## config.mk

```make
export PLATFORM = asap7
export DESIGN_NAME = move_validator_flat
export DESIGN_NICKNAME = d
export VERILOG_FILES = /design/src/rtl/reversi_pkg.sv /design/src/rtl/move_validator_if.sv /design/src/rtl/reversi_dir_step.sv /design/src/rtl/move_validator.sv /design/src/flat_wrapper.sv
export SDC_FILE = /design/constraint.sdc
export NUM_CORES = 1
export LEC_CHECK = 0
export CORE_MARGIN = 1
export CORE_UTILIZATION = 34
export CORNER = BC
export CTS_CLUSTER_DIAMETER = 5
export CTS_CLUSTER_SIZE = 12
export DETAILED_ROUTE_END_ITERATION = 16
export DONT_BUFFER_PORTS = 1
export GPL_TIMING_DRIVEN = 0
export PLACE_DENSITY = 0.6
export SLEW_MARGIN = 30
export SYNTH_ARGS = -nofsm -noshare
export SYNTH_HDL_FRONTEND = slang
export SYNTH_SLANG_ARGS = --single-unit
```

## constraint.sdc

```tcl
# times in ps, capacitances in fF
create_clock -name clk -period 480 [get_ports clk]
set_input_delay 24 -clock clk [delete_from_list [all_inputs] [get_ports clk]]
set_output_delay 24 -clock clk [all_outputs]
set_load 2 [all_outputs]
```

## src/rtl/reversi_pkg.sv

```systemverilog
// Shared Reversi definitions: cell encodings, board size and direction step tables.
package reversi_pkg;

   localparam int unsigned BOARD_DIM = 8;

   localparam logic [1:0] CELL_EMPTY = 2'b00;
   localparam logic [1:0] CELL_BLACK = 2'b01;
   localparam logic [1:0] CELL_WHITE = 2'b10;

   typedef enum logic [2:0] {
      DIR_N, DIR_NE, DIR_E, DIR_SE, DIR_S, DIR_SW, DIR_W, DIR_NW
   } dirE;

   // Indexed by direction; y grows downwards (N is -1).
   localparam logic signed [3:0] DIR_DX [8] = '{
      4'sd0, 4'sd1, 4'sd1, 4'sd1, 4'sd0, -4'sd1, -4'sd1, -4'sd1
   };
   localparam logic signed [3:0] DIR_DY [8] = '{
      -4'sd1, -4'sd1, 4'sd0, 4'sd1, 4'sd1, 4'sd1, 4'sd0, -4'sd1
   };

   function automatic logic [1:0] opponent_code(input logic player);
      return player ? CELL_BLACK : CELL_WHITE;
   endfunction

endpackage

```

## src/rtl/move_validator_if.sv

```systemverilog
// Controller/board-RAM signal bundle for the move validator.
interface move_validator_if #(
   parameter int unsigned ADDR_W = 6
);
   logic              check_en;
   logic [2:0]        cursor_x;
   logic [2:0]        cursor_y;
   logic              player;
   logic [ADDR_W-1:0] board_addr;
   logic [1:0]        board_data;
   logic              go;
   logic              valid_move;
   logic [7:0]        dir_mask;

   modport master (
      output check_en, cursor_x, cursor_y, player, board_data,
      input  board_addr, go, valid_move, dir_mask
   );

   modport slave (
      input  check_en, cursor_x, cursor_y, player, board_data,
      output board_addr, go, valid_move, dir_mask
   );
endinterface

```

## src/rtl/reversi_dir_step.sv

```systemverilog
// One step along a direction; works in 5-bit signed so that -1 and BOARD_DIM are both visible.
module reversi_dir_step #(
   parameter int unsigned BOARD_DIM = 8
) (
   input  logic signed [3:0] pos_x,
   input  logic signed [3:0] pos_y,
   input  logic [2:0]        d,
   output logic signed [3:0] next_x,
   output logic signed [3:0] next_y,
   output logic              off_board
);
   import reversi_pkg::DIR_DX;
   import reversi_pkg::DIR_DY;

   localparam logic signed [4:0] DIM_S = 5'(BOARD_DIM);

   logic signed [3:0] dx, dy;
   logic signed [4:0] wideX, wideY;

   always_comb begin
      dx        = DIR_DX[d];
      dy        = DIR_DY[d];
      wideX     = $signed({pos_x[3], pos_x}) + $signed({dx[3], dx});
      wideY     = $signed({pos_y[3], pos_y}) + $signed({dy[3], dy});
      next_x    = wideX[3:0];
      next_y    = wideY[3:0];
      off_board = (wideX < 5'sd0) || (wideX >= DIM_S) ||
                  (wideY < 5'sd0) || (wideY >= DIM_S);
   end
endmodule

```

## src/rtl/move_validator.sv

```systemverilog
// Move-check responder: scans the 8 rays from the cursor through a synchronous board RAM
// and reports which directions capture, with a one-cycle go pulse on completion.
module move_validator #(
   parameter int unsigned BOARD_DIM = 8,
   parameter int unsigned ADDR_W    = 6
) (
   input  logic             clk,
   input  logic             resetn,
   move_validator_if.slave  bus
);
   import reversi_pkg::CELL_BLACK;
   import reversi_pkg::CELL_WHITE;
   import reversi_pkg::DIR_NW;
   import reversi_pkg::opponent_code;

   typedef enum logic [2:0] {
      IDLE, RD_TARGET, EVAL_TARGET, DIR_STEP, DIR_EVAL, NEXT_DIR, DONE, RELEASE
   } stateE;

   stateE             state;
   logic [2:0]        curX, curY;
   logic              playerQ;
   logic signed [3:0] posX, posY;
   logic [2:0]        dirIdx;
   logic [2:0]        runLen;
   logic [7:0]        scratch;
   logic              firstStep;
   logic              goQ, validQ;
   logic [7:0]        maskQ;

   logic signed [3:0] baseX, baseY, nextX, nextY;
   logic              offBoard;
   logic [1:0]        ownCode, oppCode;
   logic [5:0]        addrCell;

   assign baseX   = firstStep ? $signed({1'b0, curX}) : posX;
   assign baseY   = firstStep ? $signed({1'b0, curY}) : posY;
   assign ownCode = playerQ ? CELL_WHITE : CELL_BLACK;
   assign oppCode = opponent_code(playerQ);

   reversi_dir_step #(.BOARD_DIM(BOARD_DIM)) stepper (
      .pos_x     (baseX),
      .pos_y     (baseY),
      .d         (dirIdx),
      .next_x    (nextX),
      .next_y    (nextY),
      .off_board (offBoard)
   );

   // The step target is presented during DIR_STEP so its data lands in DIR_EVAL;
   // otherwise the registered position keeps the last presented address.
   always_comb begin
      addrCell = {posY[2:0], posX[2:0]};
      if (state == DIR_STEP && !offBoard)
         addrCell = {nextY[2:0], nextX[2:0]};
   end

   assign bus.board_addr = ADDR_W'(addrCell);
   assign bus.go         = goQ;
   assign bus.valid_move = validQ;
   assign bus.dir_mask   = maskQ;

   always_ff @(posedge clk or negedge resetn) begin
      if (!resetn) begin
         state     <= IDLE;
         curX      <= '0;
         curY      <= '0;
         playerQ   <= 1'b0;
         posX      <= '0;
         posY      <= '0;
         dirIdx    <= '0;
         runLen    <= '0;
         scratch   <= '0;
         firstStep <= 1'b0;
         goQ       <= 1'b0;
         validQ    <= 1'b0;
         maskQ     <= '0;
      end else begin
         goQ <= 1'b0;
         case (state)
            IDLE: begin
               if (bus.check_en) begin
                  curX    <= bus.cursor_x;
                  curY    <= bus.cursor_y;
                  playerQ <= bus.player;
                  posX    <= $signed({1'b0, bus.cursor_x});
                  posY    <= $signed({1'b0, bus.cursor_y});
                  scratch <= '0;
                  state   <= RD_TARGET;
               end
            end
            RD_TARGET: state <= bus.check_en ? EVAL_TARGET : IDLE;
            EVAL_TARGET: begin
               if (!bus.check_en) begin
                  state <= IDLE;
               end else if (bus.board_data == CELL_BLACK || bus.board_data == CELL_WHITE) begin
                  maskQ  <= '0;
                  validQ <= 1'b0;
                  goQ    <= 1'b1;
                  state  <= DONE;
               end else begin
                  dirIdx    <= '0;
                  firstStep <= 1'b1;
                  state     <= DIR_STEP;
               end
            end
            DIR_STEP: begin
               if (!bus.check_en) begin
                  state <= IDLE;
               end else begin
                  firstStep <= 1'b0;
                  if (firstStep) runLen <= '0;
                  if (offBoard) begin
                     state <= NEXT_DIR;
                  end else begin
                     posX  <= nextX;
                     posY  <= nextY;
                     state <= DIR_EVAL;
                  end
               end
            end
            DIR_EVAL: begin
               if (!bus.check_en) begin
                  state <= IDLE;
               end else if (bus.board_data == oppCode) begin
                  runLen <= runLen + 3'd1;
                  state  <= DIR_STEP;
               end else begin
                  if (bus.board_data == ownCode && runLen != 3'd0)
                     scratch[dirIdx] <= 1'b1;
                  state <= NEXT_DIR;
               end
            end
            NEXT_DIR: begin
               if (!bus.check_en) begin
                  state <= IDLE;
               end else if (dirIdx == DIR_NW) begin
                  maskQ  <= scratch;
                  validQ <= |scratch;
                  goQ    <= 1'b1;
                  state  <= DONE;
               end else begin
                  dirIdx    <= dirIdx + 3'd1;
                  firstStep <= 1'b1;
                  state     <= DIR_STEP;
               end
            end
            DONE:    state <= RELEASE;
            RELEASE: if (!bus.check_en) state <= IDLE;
            default: state <= IDLE;
         endcase
      end
   end
endmodule

```

## src/flat_wrapper.sv

```systemverilog
// flat-port wrapper written by rule: the top's interface ports become plain ports
module move_validator_flat import reversi_pkg::CELL_BLACK; import reversi_pkg::CELL_WHITE; import reversi_pkg::DIR_NW; import reversi_pkg::opponent_code;
#(
   parameter int unsigned BOARD_DIM = 8,
   parameter int unsigned ADDR_W    = 6
)
  (clk, resetn, bus_check_en, bus_cursor_x, bus_cursor_y, bus_player, bus_board_data, bus_board_addr, bus_go, bus_valid_move, bus_dir_mask);
  move_validator_if #(.ADDR_W(ADDR_W)) bus_i ();
  input  logic clk;
  input  logic resetn;
  input wire logic [$bits(bus_i.check_en)-1:0] bus_check_en;
  input wire logic [$bits(bus_i.cursor_x)-1:0] bus_cursor_x;
  input wire logic [$bits(bus_i.cursor_y)-1:0] bus_cursor_y;
  input wire logic [$bits(bus_i.player)-1:0] bus_player;
  input wire logic [$bits(bus_i.board_data)-1:0] bus_board_data;
  output wire logic [$bits(bus_i.board_addr)-1:0] bus_board_addr;
  output wire logic [$bits(bus_i.go)-1:0] bus_go;
  output wire logic [$bits(bus_i.valid_move)-1:0] bus_valid_move;
  output wire logic [$bits(bus_i.dir_mask)-1:0] bus_dir_mask;
  assign bus_i.check_en = bus_check_en;
  assign bus_i.cursor_x = bus_cursor_x;
  assign bus_i.cursor_y = bus_cursor_y;
  assign bus_i.player = bus_player;
  assign bus_i.board_data = bus_board_data;
  assign bus_board_addr = bus_i.board_addr;
  assign bus_go = bus_i.go;
  assign bus_valid_move = bus_i.valid_move;
  assign bus_dir_mask = bus_i.dir_mask;
  move_validator #(.BOARD_DIM(BOARD_DIM), .ADDR_W(ADDR_W)) u_core (.clk(clk), .resetn(resetn), .bus(bus_i));
endmodule
```

==> results of run 1 <==
repair_timing:
action,in CTS,in global routing
gates resized for setup,0,0
endpoints found under the hold margin,56,0
hold buffers,15,0
layer usage:
layer  vias up  wire [um]
M1        1089          -
M4          27         55
M6           0          0
M3         147        396
M5           0         31
M7           -          0
M2        1604        317
cell families (layout without fill, tap and decap cells):
group                      Yosys count  after routing  synth area share [%]
AOI/OAI and AO/OA                   85             85                  23.6
xor gates and xnor gates             5              5                  2.00
adders and majority gates            3              3                  1.53
buffers and inverters               52             75                  7.26
DFF                                 43             43                  40.6
other                                1             43                 0.109
and+or+nand+nor                    103            103                  24.9
layout make-up:
| type | instances | area (sq um) | share of cell area (%) |
|---|---|---|---|
| sequential | 43 | 16.3 | 35.3 |
| buffer | 14 | 1.21 | 2.62 |
| inverter | 38 | 1.71 | 3.70 |
| timing repair buffer | 15 | 1.09 | 2.37 |
| clock buffer | 5 | 0.510 | 1.11 |
| tie | 43 | 1.88 | 4.08 |
| tap | 78 | 2.27 | 4.93 |
| multi-input combinational | 196 | 20.9 | 45.3 |
| clock inverter | 3 | 0.277 | 0.601 |
worst max-delay path: stages (launching register included):
cell         delay [ps]
DFFASRHQNx1          48
INVx1                14
BUFx3                22
AO21x1               23
AO21x1               22
FAx1                 17
INVx1                12
FAx1                 27
INVx1                12
AO32x1               24
OR3x1                25
AOI21x1              26
AND4x1               26
AO21x1               16
power by group:
| part | switching, mW | internal, mW |
|---|---|---|
| clock network | 0.0514 | 0.0295 |
| logic | 0.204 | 0.157 |
| registers | 0.0435 | 0.178 |
| total | 0.299 | 0.364 |
flip-flops by register name, summed over array words and instances, names as in the netlist, 3 cells and up:
| signal | flops |
|---|---|
| u_core.curY | 3 |
| u_core.posX | 4 |
| u_core.state | 3 |
| u_core.posY | 4 |
| u_core.bus.dir_mask | 8 |
| u_core.curX | 3 |
| u_core.runLen | 3 |
| u_core.scratch | 8 |
| u_core.dirIdx | 3 |
through the flow:
| step | setup slack [ps] | hold slack (ps) | instances | power, mW | utilization, % |
|---|---|---|---|---|---|
| 2_1_floorplan | 164 | 7.10 | 334 | 0.535 | - |
| 3_3_place_gp | 149 | 7.94 | 412 | 0.570 | 38.9 |
| 6_report | 94.5 | -1.12 | 435 | 0.663 | 40.6 |
| 5_1_grt | 82.6 | 1.06 | 435 | 0.688 | 40.6 |
| 4_1_cts | 93.7 | 0.893 | 435 | 0.666 | 40.6 |
| 3_5_place_dp | 144 | 7.85 | 412 | 0.573 | 38.9 |
path summary, 6_finish.rpt:
path / end / slack (ps) / depth (start not counted)
worst max-delay path: bus_board_addr[5] / 95 / 13
worst min-delay path: u_core.curY[2] / -1 / 1
worst max register to register: u_core.posX[0] / 141 / 14
worst min register to register: u_core.bus.dir_mask[4] / 38 / 1
max in group asynchronous: u_core.scratch[4] / 440 / 1
min in group clk: u_core.state[0] / 2 / 3
placed cells by master (no fill, tap or decap):
| master | synthesis | final |
|---|---|---|
| NAND2x1 | 18 | 18 |
| DFFASRHQNx1 | 43 | 43 |
| AO31x2 | 1 | 1 |
| AOI22x1 | 6 | 6 |
| TIEHIx1 | 1 | 43 |
| AOI21x1 | 18 | 18 |
| NOR3x1 | 1 | 1 |
| FAx1 | 3 | 3 |
| BUFx3 | 3 | 3 |
| NAND2x2 | 1 | 1 |
| INVx4 | 0 | 2 |
| AND3x1 | 12 | 12 |
| NAND3x2 | 1 | 1 |
| OR3x1 | 18 | 18 |
| AND4x1 | 8 | 8 |
| BUFx2 | 9 | 24 |
| BUFx4 | 0 | 5 |
| OA21x2 | 7 | 7 |
| XOR2x2 | 1 | 1 |
| BUFx6f | 2 | 2 |
| AOI211x1 | 2 | 2 |
| OA211x2 | 8 | 8 |
| AND2x2 | 11 | 11 |
| INVx1 | 36 | 36 |
| OR2x2 | 2 | 2 |
| OR5x1 | 2 | 2 |
| OR3x2 | 1 | 1 |
| AND3x2 | 1 | 1 |
| AND5x1 | 4 | 4 |
| OAI21x1 | 14 | 14 |
| INVx5 | 0 | 1 |
| INVx3 | 1 | 1 |
| XNOR2x2 | 4 | 4 |
| AO21x1 | 26 | 26 |
| OR4x1 | 6 | 6 |
| NAND3x1 | 1 | 1 |
| NOR2x1 | 13 | 13 |
| AO32x1 | 3 | 3 |
| INVx2 | 1 | 1 |
| AND2x4 | 3 | 3 |
==> flow_metrics.tcl, run 1 <==
set metrics [dict create \
    status "finished with violations" \
    violations "hold timing" \
    fin_nets 371 \
    arrival_ps 361 \
    cap_violations 0 \
    crit_type "reg -> out" \
    vias 2867 \
    rows 39 \
    power.density_mw_per_mm2 14400 \
    dieHeight_um 12.9 \
    cts_buffer_depth 2 \
    clk_pin_slew_ps 21 \
    wl_um 800 \
    wire_per_inst_um 1.84 \
    seq_area_frac_synth_pct 40.6 \
    finish.instance_area_sq_um 46.1 \
    dp_hpwl_um 594 \
    initialDrtViolationCount 68 \
    startpoint_type "register" \
    hp-class "in -> async" \
    placeableCoreArea_sq_um 114 \
    syn_to_final_growth_pct 14.9 \
    root_buffer "BUFx4" \
    max-vdd-ir-drop_v 0.00347 \
    finalCritPeriodShare_pct 80.3 \
    hold_violations 2 \
    leakage_nw 22.2 \
    dpl-instance-area_sq_um 44.3 \
    die_w_um 12.9 \
    first_pass_iters 3 \
    grt-busiest-layer "M2" \
    cp_data_required_time_ps 456 \
    postSynthCellCount 292 \
    avgViaCountPerCell 6.59 \
    grt_pass1_wl_um 1290 \
    slew_viol_final 0 \
    start_util_pct 35.3 \
    place_congestion 0.554 \
    synth_area_leaders "DFFASRHQNx1, AO21x1, AOI21x1" \
    cts_max_level 2 \
    grt_max_degree 44 \
    io_pins 28 \
    ys.flop_type "DFFASRHQNx1" \
    clk-insertion-delay-late_ps 44 \
    fillers 599 \
    grtUsagem3_pct 12.0 \
    worstSetupStartpoint "u_core.firstStep" \
    ys_top_cells_by_count "DFFASRHQNx1, INVx1, AO21x1" \
    rsz0062_at_grt "false" \
    yosys.area.top_type_share_pct 40.6 \
    ant_nets 0 \
    numCtsBuffers 5 \
    layout-drive-gt1-share_pct 22.4 \
    fmax_ghz 2.59 \
    m4_usage_pct 1.35 \
    ys_ff_latch 43 \
    port_buffers 0 \
    clock_skew_ps 3.00 \
    yosysTopAreaCell "DFFASRHQNx1" \
    tightest_slew_ps 157 \
    relSlewSlack_pct 50.8 \
    synth_cell_types 37 \
    r2r-start "u_core.firstStep" \
    setup_viol 0 \
    cts.sinks 43 \
    grtUsagem2_pct 14.6 \
    hold_ws_ps -1.12 \
    cts_tree "built" \
    dieArea_sq_um 166 \
    postCtsSetupBuffers 0 \
    synthArstFlopShare_pct 100 \
    grt_pass1_vias 2557 \
    endpoint_kind "primary output" \
    yosysWarnings 1 \
    avgSynthCellArea_sq_um 0.137 \
    syn-cell-area_sq_um 40.1 \
    num_antenna_cells 0 \
    fin_crit_ps 385 \
    grt_use_total_pct 6.14 \
    cp_max_fo 10 \
    overflow 0 \
    fin_tns_setup_ps 0 \
    synthMostInstantiatedCell "DFFASRHQNx1" \
    drc_errors 0 \
]
No activity file was read; power rests on OpenSTA's default activity.
==> run 2: changes to the inputs <==
- PLACE_DENSITY: 0.6 -> 0.62
- clock period: 480 -> 350 ps (I/O delays scaled with it)
==> flow_metrics.tcl, run 2 (synthesized netlist as in run 1, its figures left out) <==
set metrics [dict create \
    die_w_um 12.9 \
    reg2reg_depth 14 \
    cts_buffer_depth 2 \
    cap_violations 0 \
    arrival_ps 355 \
    rsz0062_at_grt "true" \
    most-common-layout-cells "DFFASRHQNx1, TIEHIx1, INVx1" \
    root_buffer "BUFx4" \
    power.density_mw_per_mm2 19900 \
    fillers 612 \
    place_worst_setup_slack_ps 17.9 \
    grt_pass1_wl_um 1320 \
    crit_type "reg -> out" \
    initialDrtViolationCount 47 \
    dieArea_sq_um 166 \
    avgViaCountPerCell 6.70 \
    syn_to_final_growth_pct 18.3 \
    dp_hpwl_um 589 \
    io_pins 28 \
    rrSetupSlack_ps 18 \
    ant_nets 0 \
    place_congestion 0.555 \
    max-vdd-ir-drop_v 0.00441 \
    fmax_ghz 2.68 \
    violations "setup timing" \
    tightest_slew_ps 150 \
    r2r-start "u_core.firstStep" \
    vias 3016 \
    cp_slowest_stage_delay_ps 51 \
    relSlewSlack_pct 53.1 \
    rows 39 \
    endpoint_kind "primary output" \
    hp-class "in -> async" \
    finalCritPeriodShare_pct 106 \
    cp_max_fo 7 \
    slew_viol_final 0 \
    path_cells "BUFx6f, AND2x4, AO21x1, AO21x2, FAx1, INVx1, FAx1, INVx1, AO32x1, OR3x1, AOI21x1, AND4x1, AO21x1" \
    start_util_pct 35.3 \
    cts_max_level 2 \
    m4_usage_pct 1.33 \
    grt-busiest-layer "M2" \
    clk_pin_slew_ps 22 \
    route.m4.wl_um 76 \
    fin_crit_ps 373 \
    grt_use_total_pct 6.25 \
    finalWorstSetupSlack_ps -22.5 \
    numCtsBuffers 5 \
    drc_errors 0 \
    status "finished with violations" \
    dieHeight_um 12.9 \
    clk-insertion-delay-late_ps 44 \
    leakage_nw 23.4 \
    wl_um 842 \
    cp_data_required_time_ps 333 \
    layout-drive-gt1-share_pct 26.1 \
    clock_skew_ps 3.70 \
    startpoint_type "register" \
    first_pass_iters 4 \
    wl_m2_um 319 \
    num_antenna_cells 0 \
    cts.sinks 43 \
    grt_pass1_vias 2703 \
    fin_tns_setup_ps -125 \
    grtUsagem3_pct 12.5 \
    timing.rr.end "u_core.posY[1]" \
    m3_length_um 417 \
    fin_nets 386 \
    placeableCoreArea_sq_um 114 \
    wire_per_inst_um 1.87 \
    grt_max_degree 44 \
    port_buffers 0 \
    cts_tree "built" \
    crit_slowest_cell "DFFASRHQNx1" \
    grtUsagem2_pct 14.6 \
    setup_viol 6 \
    overflow 0 \
    hold_violations 0 \
    hold_ws_ps 6.36 \
]
-- run 2: changes by cell type in the layout (fill, tap and decap cells not counted) --
cell / delta
AND2x4: +1
BUFx6f: +1
BUFx3: +6
AO21x2: +1
INVx1: -1
AND2x2: -1
BUFx2: +8
INVx2: +1
AO21x1: -1
-- run 2: through the flow --
stage	util [%]	power (mW)	instances	instance area (sq um)
after floorplan	-	0.734	334	42.0
after global placement	38.9	0.782	412	44.3
after detailed placement	38.9	0.786	412	44.3
after CTS	41.6	0.934	448	47.3
after global routing	41.7	0.979	450	47.5
final	41.7	0.944	450	47.5
-- run 2: layout make-up --
type | count | area (sq um) | area share, %
Multi-Input combinational cell | 196 | 21.0 | 44.1
Sequential cell | 43 | 16.3 | 34.3
Timing Repair Buffer | 30 | 2.27 | 4.79
Tap cell | 78 | 2.27 | 4.79
Tie cell | 43 | 1.88 | 3.96
Inverter | 38 | 1.72 | 3.62
Buffer | 14 | 1.28 | 2.70
Clock buffer | 5 | 0.510 | 1.07
Clock inverter | 3 | 0.277 | 0.584
-- run 2: what timing repair did --
| action | CTS | global route |
|---|---|---|
| pin swaps | 6 | 4 |
| setup buffers | 4 | 2 |
| hold buffers | 24 | 0 |
| setup endpoints to repair | 6 | 6 |
| gates resized for setup | 4 | 1 |
| hold endpoints to repair | 58 | 0 |
-- run 2: worst max-delay path: cells and delay by family (launching register included) --
family	cells	cell delay (ps)
compound gates	5	106
simple gates	3	62
flops	1	51
buf+inv	3	45
fa+ha+maj	2	44
-- run 2: worst max-delay path by stage --
| stage | from | end | slack, ps |
|---|---|---|---|
| final | u_core.firstStep | bus_board_addr[1] | -23 |
| after global routing | u_core.firstStep | bus_board_addr[5] | -34 |
| after floorplan | u_core.dirIdx[0] | u_core.posX[0] | 35 |
| after global placement | u_core.firstStep | u_core.posY[2] | 19 |
| after detailed placement | u_core.dirIdx[0] | u_core.posY[0] | 18 |
| after CTS | u_core.firstStep | bus_board_addr[1] | -21 |
-- run 2: report_power, final --
part           total (mW)  internal (mW)  switching (mW)  leakage, nW
logic               0.528          0.238           0.289         18.0
registers           0.305          0.244          0.0615         4.76
clock network       0.111         0.0405          0.0702        0.593
total               0.944          0.523           0.421         23.4
-- run 2: layer usage --
metal | share of wire, % | vias to the layer above
M6 | 0 | 0
M7 | 0 | -
M4 | 9.0 | 29
M5 | 3.4 | 0
M2 | 38 | 1680
M1 | - | 1119
M3 | 50 | 188
